--- src/rtl/lsu_mem_master.sv ---
`default_nettype none
// ============================================================================
// Module   : lsu_mem_master
// Brief    : Load/store unit driving a single-port data memory (combinational
//            read, clocked write). One request at a time over valid/ready,
//            byte-lane store steering, load extraction with sign/zero
//            extension and a registered response held until accepted.
//            Optional macro LSU_MISALIGN_TRAP_EN turns misaligned half/word
//            accesses into error responses instead of truncating the offset.
// Revision : 1.0 - initial release
// ============================================================================
module lsu_mem_master #(
    parameter int unsigned MEM_BYTES = 4096
) (
    input  logic        clk,
    input  logic        reset,
    input  logic        req_valid,
    output logic        req_ready,
    input  logic        req_we,
    input  logic [2:0]  req_funct3,
    input  logic [31:0] req_addr,
    input  logic [31:0] req_wdata,
    output logic        resp_valid,
    input  logic        resp_ready,
    output logic [31:0] resp_rdata,
    output logic        resp_error,
    output logic [31:0] mem_address,
    output logic [31:0] mem_wdata,
    input  logic [31:0] mem_rdata,
    output logic        mem_we,
    output logic [3:0]  mem_byte_enable
);

    localparam logic [31:0] c_MEM_LIMIT = 32'(MEM_BYTES);

    typedef enum logic [1:0] {
        S_IDLE   = 2'd0,
        S_ACCESS = 2'd1,
        S_RESP   = 2'd2
    } state_t;

    state_t      r_state;
    logic        r_we;
    logic [2:0]  r_funct3;
    logic [1:0]  r_off;

    logic        w_f3_legal;
    logic        w_out_of_range;
    logic        w_misalign;
    logic        w_req_err;
    logic [3:0]  w_st_be;
    logic [31:0] w_st_data;
    logic [7:0]  w_ld_byte;
    logic [15:0] w_ld_half;
    logic [31:0] w_ld_data;

    // Request qualification: legal width codes and address range
    always_comb begin
        w_f3_legal = 1'b0;
        case (req_funct3)
            3'b000, 3'b001, 3'b010, 3'b100, 3'b101: w_f3_legal = 1'b1;
            default:                                w_f3_legal = 1'b0;
        endcase
    end

    assign w_out_of_range = (req_addr >= c_MEM_LIMIT);

`ifdef LSU_MISALIGN_TRAP_EN
    assign w_misalign = ((req_funct3[1:0] == 2'b01) && req_addr[0]) ||
                        ((req_funct3[1:0] == 2'b10) && (req_addr[1:0] != 2'b00));
`else
    // Misaligned low bits are simply dropped by the lane logic below
    assign w_misalign = 1'b0;
`endif

    assign w_req_err = !w_f3_legal || w_out_of_range || w_misalign;

    // Store lane steering: byte enables from the offset, data replicated
    always_comb begin
        w_st_be   = 4'b1111;
        w_st_data = req_wdata;
        case (req_funct3[1:0])
            2'b00: begin
                w_st_be   = 4'b0001 << req_addr[1:0];
                w_st_data = {4{req_wdata[7:0]}};
            end
            2'b01: begin
                w_st_be   = req_addr[1] ? 4'b1100 : 4'b0011;
                w_st_data = {2{req_wdata[15:0]}};
            end
            default: begin
                w_st_be   = 4'b1111;
                w_st_data = req_wdata;
            end
        endcase
    end

    assign w_ld_byte = 8'(mem_rdata >> {r_off, 3'b000});
    assign w_ld_half = 16'(mem_rdata >> {r_off[1], 4'b0000});

    // Load extraction and sign/zero extension from the latched request
    always_comb begin
        w_ld_data = mem_rdata;
        case (r_funct3)
            3'b000:  w_ld_data = {{24{w_ld_byte[7]}}, w_ld_byte};
            3'b100:  w_ld_data = {24'd0, w_ld_byte};
            3'b001:  w_ld_data = {{16{w_ld_half[15]}}, w_ld_half};
            3'b101:  w_ld_data = {16'd0, w_ld_half};
            default: w_ld_data = mem_rdata;
        endcase
    end

    // Control FSM with registered memory strobes and response
    always_ff @(posedge clk) begin
        if (reset) begin
            r_state         <= S_IDLE;
            r_we            <= 1'b0;
            r_funct3        <= 3'd0;
            r_off           <= 2'd0;
            req_ready       <= 1'b1;
            resp_valid      <= 1'b0;
            resp_rdata      <= 32'd0;
            resp_error      <= 1'b0;
            mem_address     <= 32'd0;
            mem_wdata       <= 32'd0;
            mem_we          <= 1'b0;
            mem_byte_enable <= 4'd0;
        end else begin
            case (r_state)
                S_IDLE: begin
                    if (req_valid && req_ready) begin
                        r_we      <= req_we;
                        r_funct3  <= req_funct3;
                        r_off     <= req_addr[1:0];
                        req_ready <= 1'b0;
                        if (w_req_err) begin
                            // Rejected request: answer immediately, no memory cycle
                            r_state    <= S_RESP;
                            resp_valid <= 1'b1;
                            resp_error <= 1'b1;
                            resp_rdata <= 32'd0;
                        end else begin
                            r_state         <= S_ACCESS;
                            mem_address     <= req_addr;
                            mem_wdata       <= w_st_data;
                            mem_we          <= req_we;
                            mem_byte_enable <= req_we ? w_st_be : 4'd0;
                        end
                    end
                end
                S_ACCESS: begin
                    // The write (if any) lands at this edge; loads sample here
                    mem_we          <= 1'b0;
                    mem_byte_enable <= 4'd0;
                    r_state         <= S_RESP;
                    resp_valid      <= 1'b1;
                    resp_error      <= 1'b0;
                    resp_rdata      <= r_we ? 32'd0 : w_ld_data;
                end
                S_RESP: begin
                    if (resp_ready) begin
                        resp_valid <= 1'b0;
                        req_ready  <= 1'b1;
                        r_state    <= S_IDLE;
                    end
                end
                default: begin
                    r_state         <= S_IDLE;
                    req_ready       <= 1'b1;
                    resp_valid      <= 1'b0;
                    mem_we          <= 1'b0;
                    mem_byte_enable <= 4'd0;
                end
            endcase
        end
    end

endmodule
`default_nettype wire
--- config.mk ---
export PLATFORM = ihp-sg13g2
export DESIGN_NAME = lsu_mem_master
export DESIGN_NICKNAME = d
export VERILOG_FILES = /design/src/rtl/lsu_mem_master.sv
export SDC_FILE = /design/constraint.sdc
export NUM_CORES = 1
export LEC_CHECK = 0
export ABC_AREA = 0
export BUFFER_PORTS_ARGS = -buffer_cell sg13g2_buf_2
export CORE_ASPECT_RATIO = 1.75
export CORE_MARGIN = 25
export CORE_UTILIZATION = 48
export DETAILED_ROUTE_END_ITERATION = 8
export HOLD_SLACK_MARGIN = 0.12
export PLACE_DENSITY = 0.75
export SLEW_MARGIN = 15
export SYNTH_ARGS = -nofsm -noshare
export SYNTH_HDL_FRONTEND = slang
export SYNTH_SLANG_ARGS = --single-unit
--- constraint.sdc ---
create_clock -name clk -period 1.3 [get_ports clk]
set_input_delay 0.195 -clock clk [delete_from_list [all_inputs] [get_ports clk]]
set_output_delay 0.195 -clock clk [all_outputs]
set_load 0.03 [all_outputs]
; ---- Yosys cells after proc, flatten, opt, wreduce, memory -nomap -nowiden
; Cells that the tools add are included.
; W data, S select, Z words.
[totals]
ff_bits = 112
latchBits = 0
ram_bits = 0
romBits = 0
in_bits = 104
wordCells = 77
mem_count = 0
[op_classes]
addsub = 0
mul = 0
div = 0
order_cmp = 1
n_eq_ne = 14
shifts = 3
n_mux = 28
bitwise_logic = 3
reduce_logical = 16
[ops]
columns = op, count
row1 = $pmux W32 S2, 2
row2 = $pmux W32 S4, 1
row3 = $mux W32, 3
row4 = $ge A32 B13 Y1 const B, 1
row5 = $shr A32 B5 Y16, 1
row6 = $shr A32 B5 Y8, 1
row7 = $mux W4, 4
row8 = $pmux W4 S2, 2
row9 = $reduce_and A3 Y1, 5
row10 = $eq A3 B3 Y1 const B, 4
row11 = $mux W1, 8
row12 = $ne A2 B2 Y1 const B, 4
row13 = $eq A3 B1 Y1 const B, 2
row14 = $logic_not A3 Y1, 2
row15 = $mux W2, 3
row16 = $pmux W1 S3, 2
row17 = $pmux W2 S3, 1
row18 = $reduce_or A5 Y1, 1
row19 = $eq A2 B1 Y1 const B, 2
row20 = $logic_not A2 Y1, 2
row21 = $pmux W1 S2, 2
row22 = $reduce_and A2 Y1, 2
row23 = $shl A1 B2 Y4 const A, 1
row24 = $eq A3 B2 Y1 const B, 1
row25 = 6 further kinds, 8

; ---- Logic depth before layout (Yosys ltp)
; Gate-level depths: netlist of the first run.
[logic_depth]
word_depth = 8
mapped_depth = 8

; ---- Least setup slack after synthesis of the first run
; OpenSTA, ideal clock, no wires.
[synth_path]
kind = register to register
from = register req_ready
to = register mem_address[0]
setup_ns = 0.126
t_arrival_ns = 1.103
required_ns = 1.174
path_slack_ns = 0.071
path_stages_with_launch = 8
synth_period_minus_slack_ns = 1.229
path_cell_list = dfrbpq_1 nand3b_1 buf_4 or4_1 buf_8 buf_16 o21ai_1 a21oi_1
[synth_between]
elab_chain_cells = 2
[synth_rtl]
columns = item, line
row1 = start: declaration, 18  ; output logic req_ready,
row2 = start signal: assignment, 120  ; req_ready <= 1'b1;
row3 = start signal: assignment, 135  ; req_ready <= 1'b0;
row4 = start signal: assignment, 163  ; req_ready <= 1'b1;
row5 = $logic_and A1 B1 Y1, 131  ; if (req_valid && req_ready) begin
row6 = $reduce_and A3 Y1 (no line), n/a
row7 = end signal: assignment, 144  ; mem_address <= req_addr;
row8 = end: declaration, 27  ; output logic [31:0] mem_address,
; No other way between the ends.
; A chain may end at the register's enable or synchronous reset.

; ---- Worst setup path in the final report of the first run
[layout_path]
from = register r_state[1]
to = register mem_wdata[15]
[layout_between]
elab_chain_cells = 2
[layout_rtl]
columns = item, line
row1 = start: declaration, 42  ; state_t r_state;
row2 = start signal: assignment, 116  ; r_state <= S_IDLE;
row3 = start signal: assignment, 138  ; r_state <= S_RESP;
row4 = start signal: assignment, 143  ; r_state <= S_ACCESS;
row5 = $logic_not A2 Y1, 129  ; case (r_state)
row6 = $reduce_and A3 Y1 (no line), n/a
row7 = end signal: assignment, 145  ; mem_wdata <= w_st_data;
row8 = end: declaration, 28  ; output logic [31:0] mem_wdata,
; No other way between the ends.

==> results of run 1 <==
[cell usage after synthesis]
cell type             count
sg13g2_tiehi              1
sg13g2_and4_1             9
sg13g2_or3_1              1
sg13g2_and2_1            41
sg13g2_a221oi_1           1
sg13g2_and3_1             1
sg13g2_nand2b_1          11
sg13g2_dlygate4sd2_1      2
sg13g2_a21oi_1           59
sg13g2_a21oi_2            1
sg13g2_nor2_2             1
sg13g2_inv_1             30
sg13g2_dfrbpq_1         112
sg13g2_buf_2             12
sg13g2_nor2b_1           11
sg13g2_nor2_1            13
sg13g2_mux2_1            19
sg13g2_a22oi_1           34
sg13g2_nand2_1           17
sg13g2_nor4_1            22
sg13g2_or4_1              4
sg13g2_buf_1             24
sg13g2_nand3_1           46
sg13g2_nand3b_1           2
sg13g2_a21o_1            10
sg13g2_mux2_2            21
sg13g2_nand2b_2           1
sg13g2_or2_1             13
sg13g2_nor3_2             1
sg13g2_nor3_1             8
sg13g2_buf_16             7
sg13g2_nor4_2             5
sg13g2_buf_8             16
sg13g2_buf_4              9
sg13g2_nand4_1            3
sg13g2_o21ai_1           83
[what timing repair did]
action | 4_1_cts | 5_1_grt
hold buffers | 22 | 0
setup buffers | 0 | 1
hold endpoints to repair | 23 | 0
setup endpoints to repair | 0 | 11
resized for setup | 0 | 1
[power by group]
part	total [mW]	internal [mW]	switching (mW)
combinational	0.650	0.313	0.337
sequential	4.70	4.69	0.0120
clock	2.82	1.84	0.972
total	8.17	6.84	1.32
[cells by family (layout without fill, tap and decap cells)]
| logic type | after synthesis | in the layout |
|---|---|---|
| AO/OA/AOI/OAI | 188 | 188 |
| other | 1 | 112 |
| AND/OR/NAND/NOR | 210 | 210 |
| multiplexers | 40 | 40 |
| buffers and inverters | 100 | 377 |
| flip-flops | 112 | 112 |
[layer usage]
layer	routed length, um	GRT usage
Metal2	16100	0.248
Metal3	13400	0.144
Metal4	850	0.000522
Metal5	0	0
[stage by stage]
step / utilization / hold slack [ns] / setup TNS [ns] / cell area [sq um] / total power [mW]
global route: 0.651 / 0.121 / 0 / 15100 / 8.40
floorplan: - / 0.274 / 0 / 12200 / 5.10
global placement: 0.602 / 0.264 / -0.714 / 14000 / 5.33
finish: 0.651 / 0.127 / 0 / 15100 / 8.17
detailed placement: 0.602 / 0.264 / -2.70 / 14000 / 5.33
CTS: 0.650 / 0.121 / 0 / 15100 / 8.19
[cells in the final DEF, fill, tap and decap left out, drive strengths merged, types with 11 or more instances in the layout]
master | synthesis | routed
or2 | 13 | 13
buf | 68 | 325
dfrbpq | 112 | 112
nor2b | 11 | 11
nand2 | 17 | 17
nand3 | 46 | 46
nor2 | 14 | 14
a22oi | 34 | 34
o21ai | 83 | 83
dlygate4sd3 | 0 | 22
nand2b | 12 | 12
and2 | 41 | 41
tiehi | 1 | 112
inv | 30 | 30
a21oi | 60 | 60
nor4 | 27 | 27
mux2 | 40 | 40
[sequential cells by signal, summed over array words and instances, names as in the netlist, 2 cells and up]
name             flops
r_off                2
resp_rdata          32
mem_wdata           32
mem_address         32
r_funct3             3
r_state              2
mem_byte_enable      4
[worst paths after layout]
check / slack (ns) / cells after the start / start / to
setup / recovery: 0.08 / 8 / r_state[1]$_SDFFE_PP0P_ / mem_wdata[15]$_SDFFE_PP0P_
hold / removal: 0.13 / 3 / req_addr[1] / r_off[1]$_SDFFE_PP0P_
setup reg to reg: 0.08 / 8 / r_state[1]$_SDFFE_PP0P_ / mem_wdata[15]$_SDFFE_PP0P_
hold reg to reg: 0.27 / 1 / mem_address[31]$_SDFFE_PP0P_ / mem_address[31]$_SDFFE_PP0P_
[area by class of cell]
type / count / area, sq um
fill: 1154 / 8130
sequential: 112 / 5490
tie: 112 / 813
inverter: 30 / 163
multi-input combinational: 438 / 4640
clock buffer: 17 / 749
timing repair buffer: 330 / 3290
[critical path: stages (launching register included)]
cell and delay, ns:
sg13g2_dfrbpq_1 0.18, sg13g2_nand3b_1 0.11, sg13g2_buf_4 0.10, sg13g2_buf_4 0.09
sg13g2_or4_1 0.23, sg13g2_buf_8 0.11, sg13g2_buf_8 0.09, sg13g2_o21ai_1 0.10
sg13g2_a21oi_1 0.10
==> parameters.txt, run 1 <==
Parameter                              Value

Detailed routing
  Detailed-route via count ... 5980
  Routed vias/inst ... 5.76
  Detailed-route wire length per cell ... 29.2 um
  1st-iter DRT viols ... 465
  Iteration count of the initial detailed-routing pass ... 4
  Remaining antenna violation count after routing ... 0
  Final routed wirelength across all metal layers ... 30300 um
  DRC Markers ... 0

Synthesis
  Post-synthesis cell type count ... 36
  Cells taking the most area after synthesis ... sg13g2_dfrbpq_1 48%, sg13g2_o21ai_1 6.6%, sg13g2_a21oi_1 4.7%
  Post-synthesis simple-gate area fraction ... 0.180
  Area fraction in compound gates after synthesis ... 0.159
  Sequential area share after synthesis ... 0.480
  Cell area after synthesis ... 11400 sq um
  Register bit total from synthesis ... 112
  Area share of xor/xnor cells in the synthesized design ... 0
  Cell type contributing the most total cell area after synthesis ... sg13g2_dfrbpq_1
  Syn avg cell area ... 17.6 sq um
  Combinational family with the most area after synthesis ... simple AND/OR/NAND/NOR gates
  Fraction of synthesized area in multiplexers ... 0.0668
  Synthesized instance count ... 651
  Number of synthesis warnings ... 1
  Yosys top cell area share ... 0.480

Power
  Maximum vdd drop ... 10100 uV
  Static leakage ... 614 nW
  PwrDens ... 539 nW/um^2

Clocking
  CTS clk-pin slew, worst paths ... 0.03 ns
  Root buffer selected by CTS ... sg13g2_buf_8
  Clock Path Buffers ... 2
  Insertion delay of the later-clocked pin in the worst-skew pair ... 0.31 ns
  TritonCTS clock tree ... done
  CTS sink count ... 112
  H-tree levels ... 4
  Number of buffers created by CTS ... 17

Final layout
  Fraction of layout cells with a size suffix above 1 ... 0.278
  Net total in the final layout ... 1145
  Post-synthesis to final-layout area growth ... 32.4%
  Count of antenna diodes in the layout ... 0
  Number of standard cells in the final layout excluding fillers ... 1039

Floorplan
  Die extent in x ... 167 um
  Cell Rows ... 53
  Core Area ... 23300 sq um
  Vert. Die Dim ... 254 um
  Top-level I/O count ... 208
  # Taps ... 0
  Die area ... 42400 sq um
  Initial Utilization ... 0.491

Setup path
  Required time worst endpoint ... 1.47 ns
  Crit path max fanout ... 8
  Endpoint type of the worst setup path ... register
  Setup Crit Path Kind ... register to register
  Worst path arrival time ... 1.39 ns
  Category of the worst setup path launch point ... register

Timing
  Crit share post-route ... 0.941
  Maximum operating frequency ... 817 MHz
  Count of final hold-check violations ... 0
  Setup repair after global routing missed its margin ... false
  Setup WS post-layout ... 0.0764 ns
  Final period demand of the worst path ... 1.22 ns
  Total count of max-transition violations in the final report ... 0
  Fin Clk Skew ... 0.0207 ns
  Headroom to the max-slew limit ... 0.818
  Final setup fails ... 0
  Max-fanout violation count ... 1
  Least-Margin Pin Slew ... 0.456 ns

Place
  Weighted congestion reported at the end of routability-driven placement ... 0.601
  Placed cell count ... 999
  Worst slack at placement ... -0.106 ns
  Post-DP HPWL ... 24600 um
  Count of port buffers added during placement ... 207

Flow run
  Number of maximum-capacitance violations ... 0

Global route
  Global route overflow ... 0
  First-pass GRT wire length ... 45100 um
  GRT Overall Usage ... 0.0954
  Vias in the first global route ... 6043
  Largest net degree at the start of global routing ... 17
  Number of antenna violations at the first check in global routing ... 0

Outcome
  Violations in the final reports ... fanout limit
  Status ... complete, but fails checks

Hold path
  Type of the tightest min-delay check ... input pin to register
Note: power is estimated with default switching activity, not from simulation.
==> run 2, diff against run 1 <==
--- a/config.mk
+++ b/config.mk
@@ -7,9 +7,11 @@
 export LEC_CHECK = 0
 export ABC_AREA = 0
 export BUFFER_PORTS_ARGS = -buffer_cell sg13g2_buf_2
+export CELL_PAD_IN_SITES_DETAIL_PLACEMENT = 0
+export CELL_PAD_IN_SITES_GLOBAL_PLACEMENT = 2
 export CORE_ASPECT_RATIO = 1.75
 export CORE_MARGIN = 25
-export CORE_UTILIZATION = 48
+export CORE_UTILIZATION = 31
 export DETAILED_ROUTE_END_ITERATION = 8
 export HOLD_SLACK_MARGIN = 0.12
 export PLACE_DENSITY = 0.75
==> run 2 against run 1 <==
  * The flow still finishes with violations (fanout limit)
  * Worst hold slack gained 0.0073 ns
  * Sequential cell count did not move
  * Global-route usage shrank 2.4 points
  * Critical path type is now input pin to register
  * Largest power group unchanged
  * Register-to-register slack barely moved
  * Critical path depth is 1 lower
  * Via count shrank 2.1%
==> parameters.txt, run 2 (same netlist as run 1, synthesis figures left out) <==
Parameter                              Value

Outcome
  Status ... complete, but fails checks
  Violations in the final reports ... fanout limit

Final layout
  Most frequent cells in the layout ... 227 x sg13g2_buf_2, 112 x sg13g2_dfrbpq_1, 112 x sg13g2_tiehi
  Most common library cell in the layout ignoring fill and taps ... sg13g2_buf_2
  Register Area ... 5490 sq um (unchanged)
  Largest regs ... mem_address x32, mem_wdata x32, resp_rdata x32
  Net total in the final layout ... 1176 (+2.7%)
  Fillers ... 2262 (+96%)
  Post-synthesis to final-layout area growth ... 35.5%
  Count of antenna diodes in the layout ... 0 (unchanged)
  Fraction of layout cells with a size suffix above 1 ... 0.285 (+0.00689)
  Number of standard cells in the final layout excluding fillers ... 1070 (+3.0%)
  Area of the multi-input gates ... 4660 sq um (+0.51%)

Clocking
  H-tree levels ... 4 (unchanged)
  Root buffer selected by CTS ... sg13g2_buf_8
  Insertion delay of the later-clocked pin in the worst-skew pair ... 0.30 ns (about the same)
  # Post-CTS Setup Buffers ... 0 (unchanged)
  Clock Path Buffers ... 2 (unchanged)
  Number of buffers created by CTS ... 17 (unchanged)
  TritonCTS clock tree ... done
  CTS sink count ... 112 (unchanged)
  CTS clk-pin slew, worst paths ... 0.03 ns (about the same)

Power
  PwrDens ... 532 nW/um^2 (-1.4%)
  Maximum vdd drop ... 12500 uV (+24%)
  Static leakage ... 1370 nW (+120%)
  Post-route total power ... 8.24 mW (+0.85%)

Global route
  Number of antenna violations at the first check in global routing ... 0 (unchanged)
  Vias in the first global route ... 6281 (+3.9%)
  Largest net degree at the start of global routing ... 17 (unchanged)
  GRT Overall Usage ... 0.0712 (-0.0242)
  First-pass GRT wire length ... 46600 um (+3.4%)
  Global route overflow ... 0 (unchanged)

Floorplan
  Die area ... 59300 sq um (+40%)
  Initial Utilization ... 0.317 (-0.174)
  Core Area ... 36000 sq um (+55%)
  Cell Rows ... 66 (+25%)
  Die extent in x ... 195 um (+17%)
  Top-level I/O count ... 208 (unchanged)
  # Taps ... 0 (unchanged)
  Vert. Die Dim ... 304 um (+20%)

Timing
  Least-Margin Pin Slew ... 0.289 ns (-0.167 ns)
  Final setup fails ... 0 (unchanged)
  Headroom to the max-slew limit ... 0.885 (+0.0667)
  Count of final hold-check violations ... 0 (unchanged)
  Maximum operating frequency ... 816 MHz (-0.10%)
  Post-Route Setup TNS ... 0 ns (unchanged)
  Total count of max-transition violations in the final report ... 0 (unchanged)
  Setup repair after global routing missed its margin ... false
  Fin Clk Skew ... 0.00568 ns (-0.0151 ns)
  Final period demand of the worst path ... 1.22 ns (+0.00127 ns)
  Final-layout worst hold slack ... 0.134 ns (+0.00729 ns)
  Max-fanout violation count ... 1 (unchanged)
  Crit share post-route ... 0.942 (+0.000977)

Setup path
  Crit path max fanout ... 7 (-1)
  Highest cell delay on the worst timing path ... 0.36 ns (+0.13 ns)
  Required time worst endpoint ... 1.49 ns (+0.02 ns)
  Cells along the critical path ... dlygate4sd3_1 > buf_2 > or2_1 > or2_1 > buf_2 > nor4_1 > a21o_1
  Reg2Reg Launch Point ... r_state[1]$_SDFFE_PP0P_
  Depth of the worst register-to-register path ... 8 (unchanged)
  Number of gates on the worst path with buffers counted ... 7 (-1)
  Reg-to-reg slack, setup ... 0.09 ns (about the same)
  Critical path startpoint ... reset
  Top Family by Delay on Critical Path ... buffers and inverters
  Endpoint type of the worst setup path ... register
  Buffers & Inverters on Critical Path ... 3 (-1)
  Setup Crit Path Kind ... input pin to register
  Crit path max-delay cell type ... sg13g2_dlygate4sd3_1
  Worst path arrival time ... 1.41 ns (+0.02 ns)
  Category of the worst setup path launch point ... input pin

Place
  Weighted congestion reported at the end of routability-driven placement ... 0.578 (-3.7%)
  Placed cell count ... 1022 (+2.3%)
  Post-DP HPWL ... 26700 um (+8.6%)
  Count of port buffers added during placement ... 207 (unchanged)

Detailed routing
  DRC Markers ... 0 (unchanged)
  Final routed wirelength across all metal layers ... 31800 um (+5.0%)
  Iteration count of the initial detailed-routing pass ... 4 (unchanged)
  Remaining antenna violation count after routing ... 0 (unchanged)
  Routed vias/inst ... 5.47 (-4.9%)
  1st-iter DRT viols ... 298 (-36%)
  Detailed-route wire length per cell ... 29.7 um (+1.9%)
  Detailed-route via count ... 5854 (-2.1%)

Hold path
  Type of the tightest min-delay check ... input pin to register
  Cell depth of the worst min-delay path ... 3 (unchanged)
  Min-Delay Startpoint ... resp_ready

Flow run
  Number of maximum-capacitance violations ... 0 (unchanged)
run 2: through the flow:
stage	cell area [sq um]	utilization	setup slack (ns)
finish	15500	0.430	0.0752
global route	15500	0.430	0.00335
CTS	15500	0.429	0.0376
detailed placement	14200	0.394	-0.118
global placement	14200	0.394	-0.0966
floorplan	12200	-	0.0710
run 2: final cells by class:
class,instances,share of cell area
Sequential cell,112,0.354
Tie cell,112,0.0525
Clock buffer,17,0.0484
Multi-Input combinational cell,438,0.301
Inverter,30,0.0105
Timing Repair Buffer,361,0.233
run 2: worst reg2reg max path: stages (launching register included):
cell and delay (ns):
sg13g2_dfrbpq_1 0.18, sg13g2_nand3b_1 0.10, sg13g2_buf_4 0.09, sg13g2_nor4_2 0.17
sg13g2_buf_8 0.13, sg13g2_buf_2 0.08, sg13g2_nand3_1 0.14, sg13g2_buf_4 0.12
sg13g2_a21oi_1 0.07
run 2: path summary, 6_finish.rpt:
kind	to
max	resp_rdata[4]$_SDFFE_PP0P_
min	resp_valid$_SDFFE_PP0P_
min reg2reg	mem_address[28]$_SDFFE_PP0P_
max reg2reg	mem_wdata[5]$_SDFFE_PP0P_
run 2: timing repair:
item | CTS | global route
hold buffers | 31 | 0
endpoints found under the hold margin | 33 | 0
gates resized for setup | 0 | 5
endpoints found under the setup margin | 0 | 13
run 2: metal layers:
metal	vias to the layer above	wire, um	global-route usage
Metal1	3117	-	-
Metal2	2663	16900	0.177
Metal3	74	14500	0.113
Metal4	0	441	0.000807
Metal5	-	0	0
run 2: where the power goes:
group	switching, mW	internal [mW]
registers	0.0139	4.69
clock network	1.02	1.84
logic	0.338	0.334
==> run 3, diff against run 2 <==
--- a/config.mk
+++ b/config.mk
@@ -14,7 +14,7 @@
 export CORE_UTILIZATION = 31
 export DETAILED_ROUTE_END_ITERATION = 8
 export HOLD_SLACK_MARGIN = 0.12
-export PLACE_DENSITY = 0.75
+export PLACE_DENSITY_LB_ADDON = 0.25
 export SLEW_MARGIN = 15
 export SYNTH_ARGS = -nofsm -noshare
 export SYNTH_HDL_FRONTEND = slang
==> run 3 against run 2 <==
  * The run still ends with fanout limit unresolved
  * Sequential cell count unchanged
  * Final cell count increased by 0.37%
  * Die area unchanged
  * Non-clock buffer count increased by 4
  * Critical path type is now register to register
  * Largest power group unchanged
  * Highest routed layer is now Metal5
==> parameters.txt, run 3 (same netlist as run 1, synthesis figures left out) <==
Parameter                              Value

Outcome
  Status ... complete, but fails checks
  Violations in the final reports ... fanout limit

Setup path
  Category of the worst setup path launch point ... register
  Worst path arrival time ... 1.39 ns (-0.02 ns)
  Highest cell delay on the worst timing path ... 0.24 ns (-0.12 ns)
  Depth of the worst register-to-register path ... 7 (-1)
  End point of the critical path ... resp_rdata[3]$_SDFFE_PP0P_
  Endpoint type of the worst setup path ... register
  Most frequent CP cell ... sg13g2_nor4_1
  Critical path startpoint ... r_off[1]$_SDFFE_PP0P_
  Crit path max-delay cell type ... sg13g2_dfrbpq_1
  Reg-to-reg slack, setup ... 0.1 ns (about the same)
  Setup Crit Path Kind ... register to register
  Cells along the critical path ... buf_2 > buf_8 > and2_1 > nor4_1 > buf_1 > nor4_1 > a21o_1
  Worst r2r dst ... resp_rdata[3]$_SDFFE_PP0P_
  Required time worst endpoint ... 1.48 ns (about the same)
  Reg2Reg Launch Point ... r_off[1]$_SDFFE_PP0P_
  Crit path max fanout ... 7 (unchanged)

Final layout
  Most common library cell in the layout ignoring fill and taps ... sg13g2_buf_2
  Number of standard cells in the final layout excluding fillers ... 1074 (+0.37%)
  Fillers ... 2237 (-1.1%)
  Area of the multi-input gates ... 4640 sq um (-0.47%)
  Post-synthesis to final-layout area growth ... 36.9%
  Count of antenna diodes in the layout ... 0 (unchanged)
  Largest regs ... mem_address x32, mem_wdata x32, resp_rdata x32
  Most frequent cells in the layout ... 221 x sg13g2_buf_2, 112 x sg13g2_tiehi, 111 x sg13g2_dfrbpq_1
  Fraction of layout cells with a size suffix above 1 ... 0.285 (about the same)
  Net total in the final layout ... 1180 (+0.34%)
  Register Area ... 5490 sq um (about the same)

Global route
  Largest net degree at the start of global routing ... 17 (unchanged)
  First-pass GRT wire length ... 46800 um (+0.29%)
  Global route overflow ... 0 (unchanged)
  Vias in the first global route ... 6222 (-0.94%)
  GRT Overall Usage ... 0.0714 (+0.000194)
  Number of antenna violations at the first check in global routing ... 0 (unchanged)

Clocking
  Insertion delay of the later-clocked pin in the worst-skew pair ... 0.30 ns (about the same)
  Root buffer selected by CTS ... sg13g2_buf_8
  CTS sink count ... 112 (unchanged)
  Clock Path Buffers ... 2 (unchanged)
  H-tree levels ... 4 (unchanged)
  TritonCTS clock tree ... done
  CTS clk-pin slew, worst paths ... 0.03 ns (about the same)
  # Post-CTS Setup Buffers ... 0 (unchanged)
  Number of buffers created by CTS ... 17 (unchanged)

Timing
  Final setup fails ... 0 (unchanged)
  Crit share post-route ... 0.926 (-0.0163)
  Least-Margin Pin Slew ... 0.308 ns (+0.0184 ns)
  Max-fanout violation count ... 1 (unchanged)
  Post-Route Setup TNS ... 0 ns (unchanged)
  Final period demand of the worst path ... 1.20 ns (-0.0212 ns)
  Setup repair after global routing missed its margin ... false
  Fin Clk Skew ... 0.00439 ns (-0.00130 ns)
  Maximum operating frequency ... 831 MHz (+1.8%)
  Total count of max-transition violations in the final report ... 0 (unchanged)
  Count of final hold-check violations ... 0 (unchanged)
  Headroom to the max-slew limit ... 0.877 (-0.00734)
  Setup WS post-layout ... 0.0964 ns (+0.0212 ns)

Floorplan
  Core Area ... 36000 sq um (unchanged)
  Vert. Die Dim ... 304 um (unchanged)
  Cell Rows ... 66 (unchanged)
  Die area ... 59300 sq um (unchanged)
  Top-level I/O count ... 208 (unchanged)
  Die extent in x ... 195 um (unchanged)
  # Taps ... 0 (unchanged)
  Initial Utilization ... 0.317 (unchanged)

Detailed routing
  Remaining antenna violation count after routing ... 0 (unchanged)
  Detailed-route wire length per cell ... 30.2 um (+1.4%)
  DRC Markers ... 0 (unchanged)
  Routed vias/inst ... 5.42 (-1.0%)
  Final routed wirelength across all metal layers ... 32400 um (+1.8%)
  1st-iter DRT viols ... 212 (-29%)
  Detailed-route via count ... 5816 (-0.65%)
  Iteration count of the initial detailed-routing pass ... 4 (unchanged)

Flow run
  Number of maximum-capacitance violations ... 0 (unchanged)

Place
  Weighted congestion reported at the end of routability-driven placement ... 0.576 (-0.45%)
  Count of port buffers added during placement ... 207 (unchanged)
  Placed cell count ... 1026 (+0.39%)
  Worst slack at placement ... -0.177 ns (-0.0591 ns)
  Post-DP HPWL ... 27400 um (+2.5%)

Power
  Static leakage ... 1370 nW (-0.43%)
  Maximum vdd drop ... 9470 uV (-24%)
  Post-route total power ... 8.22 mW (-0.16%)
  PwrDens ... 525 nW/um^2 (-1.2%)

Hold path
  Type of the tightest min-delay check ... input pin to register
  Min-Delay Startpoint ... req_wdata[3]
==> run 3: changes by cell type in the layout (fill, tap and decap cells not counted), sizes merged <==
cell / before / now
buf: 347 / 351
==> run 3: routing by layer <==
metal   wire length [um]  vias up  part of all wire  GRT usage
Metal2             17300     2626              0.53      0.178
Metal4               429        4             0.013   0.000440
Metal5                10        -           0.00031          0
Metal1                 -     3137                 -          -
Metal3             14600       49              0.45      0.114
==> run 3: layout make-up <==
type | instances | share of cell area
Timing Repair Buffer | 365 | 0.243
Sequential cell | 112 | 0.351
Multi-Input combinational cell | 438 | 0.297
Tie cell | 112 | 0.0519
Inverter | 30 | 0.0104
Clock buffer | 17 | 0.0479
==> run 3: how the worst min path moves through the flow <==
| stage | end | depth (start not counted) |
|---|---|---|
| after global placement | mem_address[26]$_SDFFE_PP0P_ | 1 |
| after detailed placement | mem_address[20]$_SDFFE_PP0P_ | 1 |
| after CTS | mem_wdata[3]$_SDFFE_PP0P_ | 3 |
| final | mem_wdata[3]$_SDFFE_PP0P_ | 3 |
| after floorplan | r_we$_SDFFE_PP0P_ | 2 |
| after global routing | mem_wdata[7]$_SDFFE_PP0P_ | 3 |
==> run 3: where the power goes <==
group | total (mW) | switching (mW) | internal (mW)
logic | 0.669 | 0.336 | 0.333
registers | 4.70 | 0.0128 | 4.69
clock network | 2.85 | 1.01 | 1.84
==> run 3: through the flow <==
| step | hold WS [ns] | cell area (sq um) | util |
|---|---|---|---|
| 6_report | 0.139 | 15700 | 0.434 |
| 5_1_grt | 0.126 | 15700 | 0.434 |
| 4_1_cts | 0.122 | 15600 | 0.434 |
| 3_5_place_dp | 0.265 | 14400 | 0.399 |
| 3_3_place_gp | 0.263 | 14400 | 0.399 |
| 2_1_floorplan | 0.274 | 12200 | - |
==> run 3: what timing repair did <==
action                                 CTS  global route
setup endpoints to repair                0             7
hold buffers                            31             0
endpoints found under the hold margin   31             0
resized for setup                        0             2
==> run 3: worst max-delay path: cells and delay by family (launching register included) <==
| family | cells | cell delay [ns] |
|---|---|---|
| buffers and inverters | 3 | 0.40 |
| AND/OR/NAND/NOR | 3 | 0.35 |
| flip-flops | 1 | 0.24 |
| AO/OA/AOI/OAI | 1 | 0.11 |
